File: config.mk
export PLATFORM = ihp-sg13g2
export DESIGN_NAME = ram_scheduler
export DESIGN_NICKNAME = d
export VERILOG_FILES = /design/src/rtl/spirose_pkg.sv /design/src/rtl/slice_ring_ptr.sv /design/src/rtl/ram_scheduler.sv
export SDC_FILE = /design/constraint.sdc
export NUM_CORES = 1
export LEC_CHECK = 0
export BUFFER_PORTS_ARGS = -buffer_cell sg13g2_buf_2
export CAP_MARGIN = 30
export CORE_UTILIZATION = 53
export DETAILED_ROUTE_END_ITERATION = 12
export PLACE_DENSITY_LB_ADDON = 0.25
export SKIP_LAST_GASP = 1
export SYNTH_ARGS = -nofsm -noshare
export SYNTH_HDL_FRONTEND = slang
export SYNTH_SLANG_ARGS = --single-unit
export TNS_END_PERCENT = 100
File: constraint.sdc
create_clock -name clk -period 2 [get_ports clk]
set_clock_uncertainty 0.2 [all_clocks]
set_input_delay 0.1 -clock clk [delete_from_list [all_inputs] [get_ports clk]]
set_output_delay 0.1 -clock clk [all_outputs]
set_load 0.03 [all_outputs]
File: src/rtl/spirose_pkg.sv
// Constants and types shared by the slice RAM scheduler and the framebuffer.
package spirose_pkg;

  // Words per slice (40 x 48 pixels).
  localparam int unsigned IMAGE_SIZE    = 1920;
  // Default ring depth in slices.
  localparam int unsigned SLICES_IN_RAM = 18;

  typedef enum logic [1:0] {
    StIdle,
    StFill,
    StStream
  } sched_state_t;

endpackage

File: src/rtl/slice_ring_ptr.sv
// Write pointer over a ring of slices: pixel/slice counters, slice-complete pulse
// and absolute RAM address of the next pixel.
module slice_ring_ptr #(
  parameter int unsigned RAM_ADDR_WIDTH = 32,
  parameter int unsigned RAM_BASE       = 0,
  parameter int unsigned IMAGE_SIZE     = spirose_pkg::IMAGE_SIZE,
  parameter int unsigned SLICES_IN_RAM  = spirose_pkg::SLICES_IN_RAM
) (
  input  logic                      clk,
  input  logic                      rst,
  input  logic                      clear,
  input  logic                      advance,
  output logic [RAM_ADDR_WIDTH-1:0] addr,
  output logic                      slice_done
);

  localparam int unsigned PixW   = (IMAGE_SIZE > 1) ? $clog2(IMAGE_SIZE) : 1;
  localparam int unsigned SliceW = (SLICES_IN_RAM > 1) ? $clog2(SLICES_IN_RAM) : 1;

  logic [PixW-1:0]   pix_q, pix_d;
  logic [SliceW-1:0] slice_q, slice_d;
  logic              pix_last, slice_last;

  assign pix_last   = (pix_q == PixW'(IMAGE_SIZE - 1));
  assign slice_last = (slice_q == SliceW'(SLICES_IN_RAM - 1));
  assign slice_done = advance && pix_last;

  assign addr = RAM_ADDR_WIDTH'(RAM_BASE)
              + RAM_ADDR_WIDTH'(slice_q) * RAM_ADDR_WIDTH'(IMAGE_SIZE)
              + RAM_ADDR_WIDTH'(pix_q);

  // Advance pixel, rolling over into the next slice of the ring.
  always_comb begin
    pix_d   = pix_q;
    slice_d = slice_q;
    if (advance) begin
      if (pix_last) begin
        pix_d   = '0;
        slice_d = slice_last ? '0 : slice_q + 1'b1;
      end else begin
        pix_d = pix_q + 1'b1;
      end
    end
  end

  // Pointer registers; clear returns to slice 0, pixel 0.
  always_ff @(posedge clk) begin
    if (rst || clear) begin
      pix_q   <= '0;
      slice_q <= '0;
    end else begin
      pix_q   <= pix_d;
      slice_q <= slice_d;
    end
  end

endmodule

File: src/rtl/ram_scheduler.sv
// Shares the single-port slice RAM between the RGB write stream and framebuffer
// reads, tracks buffered slices and signals when streaming may start.
module ram_scheduler #(
  parameter int unsigned RAM_ADDR_WIDTH   = 32,
  parameter int unsigned RAM_DATA_WIDTH   = 16,
  parameter int unsigned RAM_BASE         = 0,
  parameter int unsigned IMAGE_SIZE       = spirose_pkg::IMAGE_SIZE,
  parameter int unsigned SLICES_IN_RAM    = spirose_pkg::SLICES_IN_RAM,
  parameter int unsigned STREAM_THRESHOLD = 2,
  parameter int unsigned MAX_READ_BURST   = 15
) (
  input  logic                                 clk,
  input  logic                                 rst,
  input  logic                                 enable,
  input  logic                                 wr_valid,
  input  logic [RAM_DATA_WIDTH-1:0]            wr_data,
  output logic                                 wr_ready,
  input  logic                                 rd_req,
  input  logic [RAM_ADDR_WIDTH-1:0]            rd_addr,
  output logic                                 rd_gnt,
  output logic                                 rd_valid,
  output logic [RAM_DATA_WIDTH-1:0]            rd_data,
  input  logic                                 slice_consumed,
  output logic                                 stream_ready,
  output logic [$clog2(SLICES_IN_RAM+1)-1:0]   fill_level,
  output logic                                 underrun,
  output logic [RAM_ADDR_WIDTH-1:0]            ram_addr,
  output logic [RAM_DATA_WIDTH-1:0]            ram_wdata,
  output logic                                 ram_we,
  input  logic [RAM_DATA_WIDTH-1:0]            ram_rdata
);

  import spirose_pkg::*;

  localparam int unsigned FillW  = $clog2(SLICES_IN_RAM + 1);
  localparam int unsigned BurstW = $clog2(MAX_READ_BURST + 1);
  localparam logic [FillW-1:0]  FillMax  = FillW'(SLICES_IN_RAM);
  localparam logic [FillW-1:0]  FillThr  = FillW'(STREAM_THRESHOLD);
  localparam logic [BurstW-1:0] BurstMax = BurstW'(MAX_READ_BURST);

  sched_state_t              state_q, state_d;
  logic [FillW-1:0]          fill_q, fill_d;
  logic [BurstW-1:0]         burst_q, burst_d;
  logic                      underrun_q, underrun_d;
  logic                      stream_ready_q;
  logic                      rd_valid_q;
  logic [RAM_ADDR_WIDTH-1:0] addr_hold_q;
  logic [RAM_ADDR_WIDTH-1:0] wr_addr;
  logic                      slice_done;
  logic                      wr_elig, rd_elig, wr_pending, burst_force, wr_acc, underrun_evt;

  // Grants are suppressed while rst is high so the reset cycle issues nothing.
  assign wr_elig     = !rst && (state_q != StIdle) && (fill_q < FillMax);
  assign rd_elig     = !rst && (state_q == StStream);
  assign wr_pending  = wr_valid && wr_elig;
  assign burst_force = wr_pending && (burst_q == BurstMax);
  assign rd_gnt      = rd_elig && rd_req && !burst_force;
  assign wr_ready    = wr_elig && !rd_gnt;
  assign wr_acc      = wr_ready && wr_valid;

  slice_ring_ptr #(
    .RAM_ADDR_WIDTH (RAM_ADDR_WIDTH),
    .RAM_BASE       (RAM_BASE),
    .IMAGE_SIZE     (IMAGE_SIZE),
    .SLICES_IN_RAM  (SLICES_IN_RAM)
  ) u_ptr (
    .clk        (clk),
    .rst        (rst),
    .clear      (!enable),
    .advance    (wr_acc),
    .addr       (wr_addr),
    .slice_done (slice_done)
  );

  // Fill counter and sticky underrun; coincident complete/consume cancel out.
  always_comb begin
    fill_d       = fill_q;
    underrun_d   = underrun_q;
    underrun_evt = 1'b0;
    if (slice_done && !slice_consumed) begin
      if (fill_q < FillMax) fill_d = fill_q + 1'b1;
    end else if (slice_consumed && !slice_done) begin
      if (fill_q == '0) underrun_evt = 1'b1;
      else              fill_d = fill_q - 1'b1;
    end
    if (underrun_evt) underrun_d = 1'b1;
    if (!enable) begin
      fill_d     = '0;
      underrun_d = 1'b0;
    end
  end

  // Next state; FILL looks at the updated count so streaming starts with it.
  always_comb begin
    state_d = state_q;
    unique case (state_q)
      StIdle:   if (enable) state_d = StFill;
      StFill:   if (fill_d >= FillThr) state_d = StStream;
      StStream: if (underrun_evt) state_d = StFill;
      default:  state_d = StIdle;
    endcase
    if (!enable) state_d = StIdle;
  end

  // Read burst length while a write is kept waiting.
  always_comb begin
    burst_d = burst_q;
    if (!wr_valid || wr_acc)          burst_d = '0;
    else if (rd_gnt && wr_pending)    burst_d = burst_q + 1'b1;
    if (!enable) burst_d = '0;
  end

  // RAM port mux; address holds its last value when idle.
  always_comb begin
    ram_addr = addr_hold_q;
    if (rd_gnt)      ram_addr = rd_addr;
    else if (wr_acc) ram_addr = wr_addr;
  end

  assign ram_we       = wr_acc;
  assign ram_wdata    = wr_data;
  assign rd_valid     = rd_valid_q;
  assign rd_data      = rd_valid_q ? ram_rdata : '0;
  assign stream_ready = stream_ready_q;
  assign fill_level   = fill_q;
  assign underrun     = underrun_q;

  // State registers; rd_valid tracks a grant even in the cycle enable drops.
  always_ff @(posedge clk) begin
    if (rst) begin
      state_q        <= StIdle;
      fill_q         <= '0;
      burst_q        <= '0;
      underrun_q     <= 1'b0;
      stream_ready_q <= 1'b0;
      rd_valid_q     <= 1'b0;
      addr_hold_q    <= RAM_ADDR_WIDTH'(RAM_BASE);
    end else begin
      state_q        <= state_d;
      fill_q         <= fill_d;
      burst_q        <= burst_d;
      underrun_q     <= underrun_d;
      stream_ready_q <= (state_d == StStream);
      rd_valid_q     <= rd_gnt;
      addr_hold_q    <= enable ? ram_addr : RAM_ADDR_WIDTH'(RAM_BASE);
    end
  end

endmodule
After elaboration in Yosys (flattened, before gate mapping)
Cells that the tools add are included.
{ "classes": {"add_sub_neg": 6, "n_mul": 1, "n_lt_le_gt_ge": 2, "n_eq_ne": 6, "mux": 17, "n_bitwise": 1, "reduce_logical": 28} }
{ "op_table": {"columns": ["op", "count"], "rows": [
  ["2-to-1 mux 32 bit", 2],
  ["2-to-1 mux 5 bit", 6],
  ["adder 16 x 11 -> 17 bit", 1],
  ["2-to-1 mux 16 bit", 1],
  ["logical AND 1 bit", 13],
  ["adder 11 x 1 -> 11 bit (second input constant)", 1],
  ["equality test 11 bit (second input constant)", 1],
  ["2-to-1 mux 11 bit", 1],
  ["adder 5 x 1 -> 5 bit (second input constant)", 2],
  ["multiplier 5 x 4 -> 9 bit (second input constant)", 1],
  ["zero test 1 bit", 7],
  ["2-to-1 mux 2 bit", 3],
  ["one-hot mux 2 bit (3 select lines)", 1],
  ["equality test 5 bit (second input constant)", 1],
  ["greater-or-equal comparator 5 x 2 -> 1 bit (second input constant)", 1],
  ["zero test 5 bit", 1],
  ["< comparator 5 bit (second input constant)", 1],
  ["subtractor 5 x 1 -> 5 bit (second input constant)", 1],
  ["adder 4 x 1 -> 4 bit (second input constant)", 1],
  ["equality test 2 bit (second input constant)", 2],
  ["equality test 4 bit (second input constant)", 1],
  ["2-to-1 mux 1 bit", 3],
  ["OR reduction 3 bit", 1],
  ["equality test 2 x 1 -> 1 bit (second input constant)", 1],
  ["other kinds (6)", 7]
]} }
{ "word_totals": {"register_bits": 62, "input_bits": 70, "out_inout_bits": 75, "elab_cells": 70} }

Depth between registers and ports, before layout
{ "depth": {"depth_word": 21, "mapped_depth": 12, "depth_no_buf": 8} }

Modules after synthesis
From an unflattened synthesis, not the netlist that was laid out.
{ "hier_totals": {"hier_cells": 585, "hier_area_um2": 8326.1} }
{ "modules_own_cells": {"columns": ["mod", "instances", "cells_per_inst", "area_per_inst_um2", "seq_area_each_um2"], "rows": [
  ["ram_scheduler", 1, 401, 5947.5, 2204.5],
  ["slice_ring_ptr", 1, 184, 2378.6, 783.8]
]} }

Worst setup path after synthesis
Ideal clock, no wire load.
{ "synth_path": {"path_type": "register -> register", "from": "register fill_q[1], in the netlist fill_level[1]", "to": "register burst_q[0]", "setup_time_ns": 0.120, "t_arrival_ns": 1.710, "t_required_ns": 1.680, "setup_slack_ns": -0.030, "path_stages_with_launch": 11, "path_buffers": 4, "synth_period_minus_slack_ns": 2.030, "path_cell_list": "dfrbpq_1 -> buf_4 -> or3_1 -> buf_4 -> a221oi_1 -> buf_2 -> a21oi_1 -> buf_2 -> nor4_1 -> nand3b_1 -> nor2_1"} }
{ "synth_between": {"elab_chain_len": 11, "word_cells_on_any_way": 12, "cone_classes": "order compare: 1; reduce/logical: 11"} }
{ "synth_lines": {"columns": ["item", "line_no", "source"], "rows": [
  ["from (decl)", "ram_scheduler.sv:42", "logic [FillW-1:0] fill_q, fill_d;"],
  ["from (signal assigned)", "ram_scheduler.sv:140", "fill_q <= fill_d;"],
  ["< comparator 5 bit *", "ram_scheduler.sv:53", "assign wr_elig = !rst && (state_q != StIdle) && (fill_q < FillMax);"],
  ["logical AND 1 bit *", "ram_scheduler.sv:53", null],
  ["logical AND 1 bit", "ram_scheduler.sv:55", "assign wr_pending = wr_valid && wr_elig;"],
  ["logical AND 1 bit", "ram_scheduler.sv:56", "assign burst_force = wr_pending && (burst_q == BurstMax);"],
  ["zero test 1 bit", "ram_scheduler.sv:57", "assign rd_gnt = rd_elig && rd_req && !burst_force;"],
  ["logical AND 1 bit", "ram_scheduler.sv:57", null],
  ["zero test 1 bit", "ram_scheduler.sv:58", "assign wr_ready = wr_elig && !rd_gnt;"],
  ["logical AND 1 bit *", "ram_scheduler.sv:58", null],
  ["net wr_ready", "ram_scheduler.sv:17", "output logic wr_ready,"],
  ["logical AND 1 bit *", "ram_scheduler.sv:59", "assign wr_acc = wr_ready && wr_valid;"],
  ["logical OR 1 bit *", "ram_scheduler.sv:108", "if (!wr_valid || wr_acc) burst_d = '0;"],
  ["OR reduction 3 bit (no source line) *", null, null],
  ["to (signal assigned)", "ram_scheduler.sv:141", "burst_q <= burst_d;"],
  ["to (decl)", "ram_scheduler.sv:43", "logic [BurstW-1:0] burst_q, burst_d;"]
]} }
Mark *: on every way through the listed nets, which the timed path passes. The rest lies on a longest branch.
A chain may end at the register's enable or synchronous reset.

Worst setup path after layout
{ "layout_path": {"from": "register fill_q[1], in the netlist fill_level[1]", "to": "output ram_addr[12]"} }
{ "layout_between": {"elab_chain_len": 11} }
{ "layout_lines": {"columns": ["item", "line_no", "source"], "rows": [
  ["< comparator 5 bit *", "ram_scheduler.sv:53", null],
  ["logical AND 1 bit *", "ram_scheduler.sv:53", null],
  ["logical AND 1 bit", "ram_scheduler.sv:55", null],
  ["logical AND 1 bit", "ram_scheduler.sv:56", null],
  ["zero test 1 bit", "ram_scheduler.sv:57", null],
  ["logical AND 1 bit", "ram_scheduler.sv:57", null],
  ["zero test 1 bit", "ram_scheduler.sv:58", null],
  ["logical AND 1 bit", "ram_scheduler.sv:58", null],
  ["logical AND 1 bit", "ram_scheduler.sv:59", null],
  ["2-to-1 mux 32 bit", "ram_scheduler.sv:117", "else if (wr_acc) ram_addr = wr_addr;"],
  ["2-to-1 mux 32 bit *", "ram_scheduler.sv:116", "if (rd_gnt) ram_addr = rd_addr;"],
  ["to (decl)", "ram_scheduler.sv:27", "output logic [RAM_ADDR_WIDTH-1:0] ram_addr,"]
]} }
Every way passes the cells marked *; elsewhere a longest branch is shown, timed or not.

==> reports/metrics.cfg <==
[finish]
drive_gt1_frac = 0.245
layout_common_cells = buf_2 (113), tiehi (61), buf_1 (57)
design_area_um2 = 10000
final_common_cell = buf_2
synthToLayoutAreaGrowth_pct = 40.0
nets = 804
fillCellCount = 549
n_antenna_cell = 0

[floorplan]
die_h_um = 151
num_io_pins = 145
die-area_um2 = 22900
initial_utilization = 0.547
core_area_um2 = 13100
die_w_um = 151
tap_cells = 0
core.rowCount = 30

[clock_network]
tritoncts = built
cts.sinks = 61
cts_buffers = 17
htreeDepth = 4
worstSkewPairLatency_ps = 330
cts_root_buf = buf_4
cts_buffer_depth = 2
path_clk_slew_ps = 30

[route]
wirelength_mm = 17.9
first_iter_violations = 311
route.metal4.wl_mm = 1.04
routedWlPerCell_um = 24.3
postRouteAntennaNets = 0
dr.pass1.iters = 4
via_per_inst = 5.77
via_count = 4238
wl_metal2_mm = 9.12
dr_wl_metal3_mm = 7.70
drc = 0

[critical_path]
r2r_end = state_q[0]$_SDFF_PP0_
crit_arrival_ps = 1700
cp_cell_sequence = or3_1 > a221oi_1 > buf_2 > buf_1 > nand2_2 > inv_4 > buf_8 > nand3_1 > a21o_1 > and3_1 > nand2_2 > buf_8
r2r_slack_ps = 110
required_ps = 1700
cp_top_family = simple AND/OR/NAND/NOR gates
critPathKind = flop to output pin
setup.worst_path.start = fill_level[1]$_SDFF_PP0_
crit_end = ram_addr[12]
r2r_start = fill_level[1]$_SDFF_PP0_
max_stage_delay_ps = 170
slowest_stage = dfrbpq_1
endpoint_kind = output pin
path_buf_inv = 5
reg2regPathDepth = 11
path_depth = 12
cp_max_fo = 7
startpoint_type = flop

[timing]
maxClockFrequency_mhz = 500
worst_slew_pin_slew_ps = 264
period_needed_ps = 2000
post-route-period-util = 1.00
fanout_violations = 1
fin_ws_ps = 0.958
slew_headroom = 0.895
slew_viol_final = 0
final-setup-viol-count = 0
hold_viol_final = 0
rsz0062_at_grt = true

[logic_synthesis]
synth-seq-cells = 61
synthMuxAreaShare = 0.0506
seq_area_frac_synth = 0.416
synth_xor_area_frac = 0.0526
synth_simple_gate_area_frac = 0.255
ys_types = 34
synthCells = 488
syn_area_per_cell_um2 = 14.7
synth_comb_area_leader = simple AND/OR/NAND/NOR gates
netlist_area_um2 = 7180
synth_compound_area_frac = 0.125
yosys_warnings = 1
synth_top_flop_cell = dfrbpq_1

[power_and_ir_drop]
p_leak_nw = 276
ir_drop_mv = 3.40
power_density_nw_per_um2 = 281
finalPower_mw = 2.82

[global_routing]
grt_max_degree = 17
grt_pass1_vias = 4226
grt.overflow.total = 0
antenna_found_initial = 0
grt_pass1_wl_mm = 27.6
grt_usage = 0.103

[status]
status = finished with violations
violations = max-fanout violations

[placement]
post-place-ws_ps = 5.89
io_buffers = 112
gp_congestion = 0.599
dp_hpwl_mm = 12.4
place_area_um2 = 8460

[worst_hold_path]
hold_class = input pin to output pin

[run]
maxCapViolations = 0

-- through the flow --
step	hold slack, ps	instances	setup TNS, ps	utilization
4_1_cts	0.120	716	-58.8	0.735
5_1_grt	0.192	735	-572	0.766
3_3_place_gp	0.120	647	0	0.645
6_report	0.0264	735	0	0.766
2_1_floorplan	23.6	548	0	-
3_5_place_dp	0.120	647	0	0.645
-- Yosys cell counts (all sizes together), types with 4 or more instances --
library cell,instances,share of area
buf,62,0.077
dfrbpq,61,0.42
nor2,50,0.051
and2,36,0.046
a21oi,32,0.040
inv,30,0.023
nand2,26,0.027
o21ai,22,0.028
a22oi,21,0.032
mux2,20,0.051
nor3,15,0.020
nand2b,14,0.018
xnor2,14,0.028
xor2,12,0.024
nand3,11,0.014
nor4,11,0.021
nand4,9,0.014
a221oi,8,0.016
nor2b,8,0.010
a21o,5,0.0088
and3,5,0.0088
or3,5,0.0088
nand3b,4,0.0071
-- report_power, final --
part | switching [mW] | internal, mW
sequential | 0.00274 | 1.66
combinational | 0.0933 | 0.104
clock | 0.356 | 0.605
-- metal layers --
metal,global-route usage,up-vias,share of wire
Metal5,0,-,0.00022
Metal2,0.267,1931,0.51
Metal3,0.155,197,0.43
Metal1,-,2108,-
Metal4,0.00552,2,0.058
-- cells by family (layout without fill, tap and decap cells) --
family                 after synthesis  after routing
AND/OR/NAND/NOR                    200            200
other                                1             61
flip-flops                          61             61
XOR/XNOR                            26             26
buffers and inverters               92            279
multiplexers                        20             20
AO/OA/AOI/OAI                       88             88
-- state kept, by name, summed over array words and instances (netlist names) --
signal	count
u_ptr.pix_q	11
addr_hold_q	32
state_q	2
underrun	1
burst_q	4
fill_level	5
rd_valid	1
u_ptr.slice_q	5
-- final cells by class --
type	instances	area, um2	share of cell area
clock inverters	3	16.3	0.00163
clock buffers	17	392	0.0390
tie cells	61	443	0.0441
inverters	30	172	0.0172
repair buffers	229	2450	0.244
flip-flops and latches	61	3000	0.298
multi-input cells	334	3570	0.355
-- worst register-to-register path: stages, from the launching register on --
cell and delay (ps):
dfrbpq_1 170, or3_1 160, a221oi_1 140, buf_2 140
buf_1 110, nand3_1 120, buf_1 170, o21ai_1 120
a221oi_1 80, buf_1 110, nor4_1 140, nand2b_1 100
-- repair_timing --
| action | CTS | global route |
|---|---|---|
| pin swaps | 4 | 19 |
| hold buffers | 40 | 0 |
| gates cloned | 0 | 0 |
| setup buffers | 9 | 21 |
| endpoints found under the hold margin | 42 | 0 |
| resized for setup | 13 | 52 |
| setup endpoints to repair | 22 | 42 |
-- worst min-delay path by stage --
stage / start / end / slack (ps) / cells after the start
after global placement: wr_data[11] / ram_wdata[11] / 0.1 / 0
after CTS: wr_data[11] / ram_wdata[11] / 0.1 / 0
after global routing: wr_data[15] / ram_wdata[15] / 0.2 / 0
after detailed placement: wr_data[11] / ram_wdata[11] / 0.1 / 0
after floorplan: rd_addr[0] / addr_hold_q[0]$_SDFF_PP0_ / 20 / 2
final: wr_data[13] / ram_wdata[13] / 0.03 / 0
No activity file was read; power rests on OpenSTA's default activity.
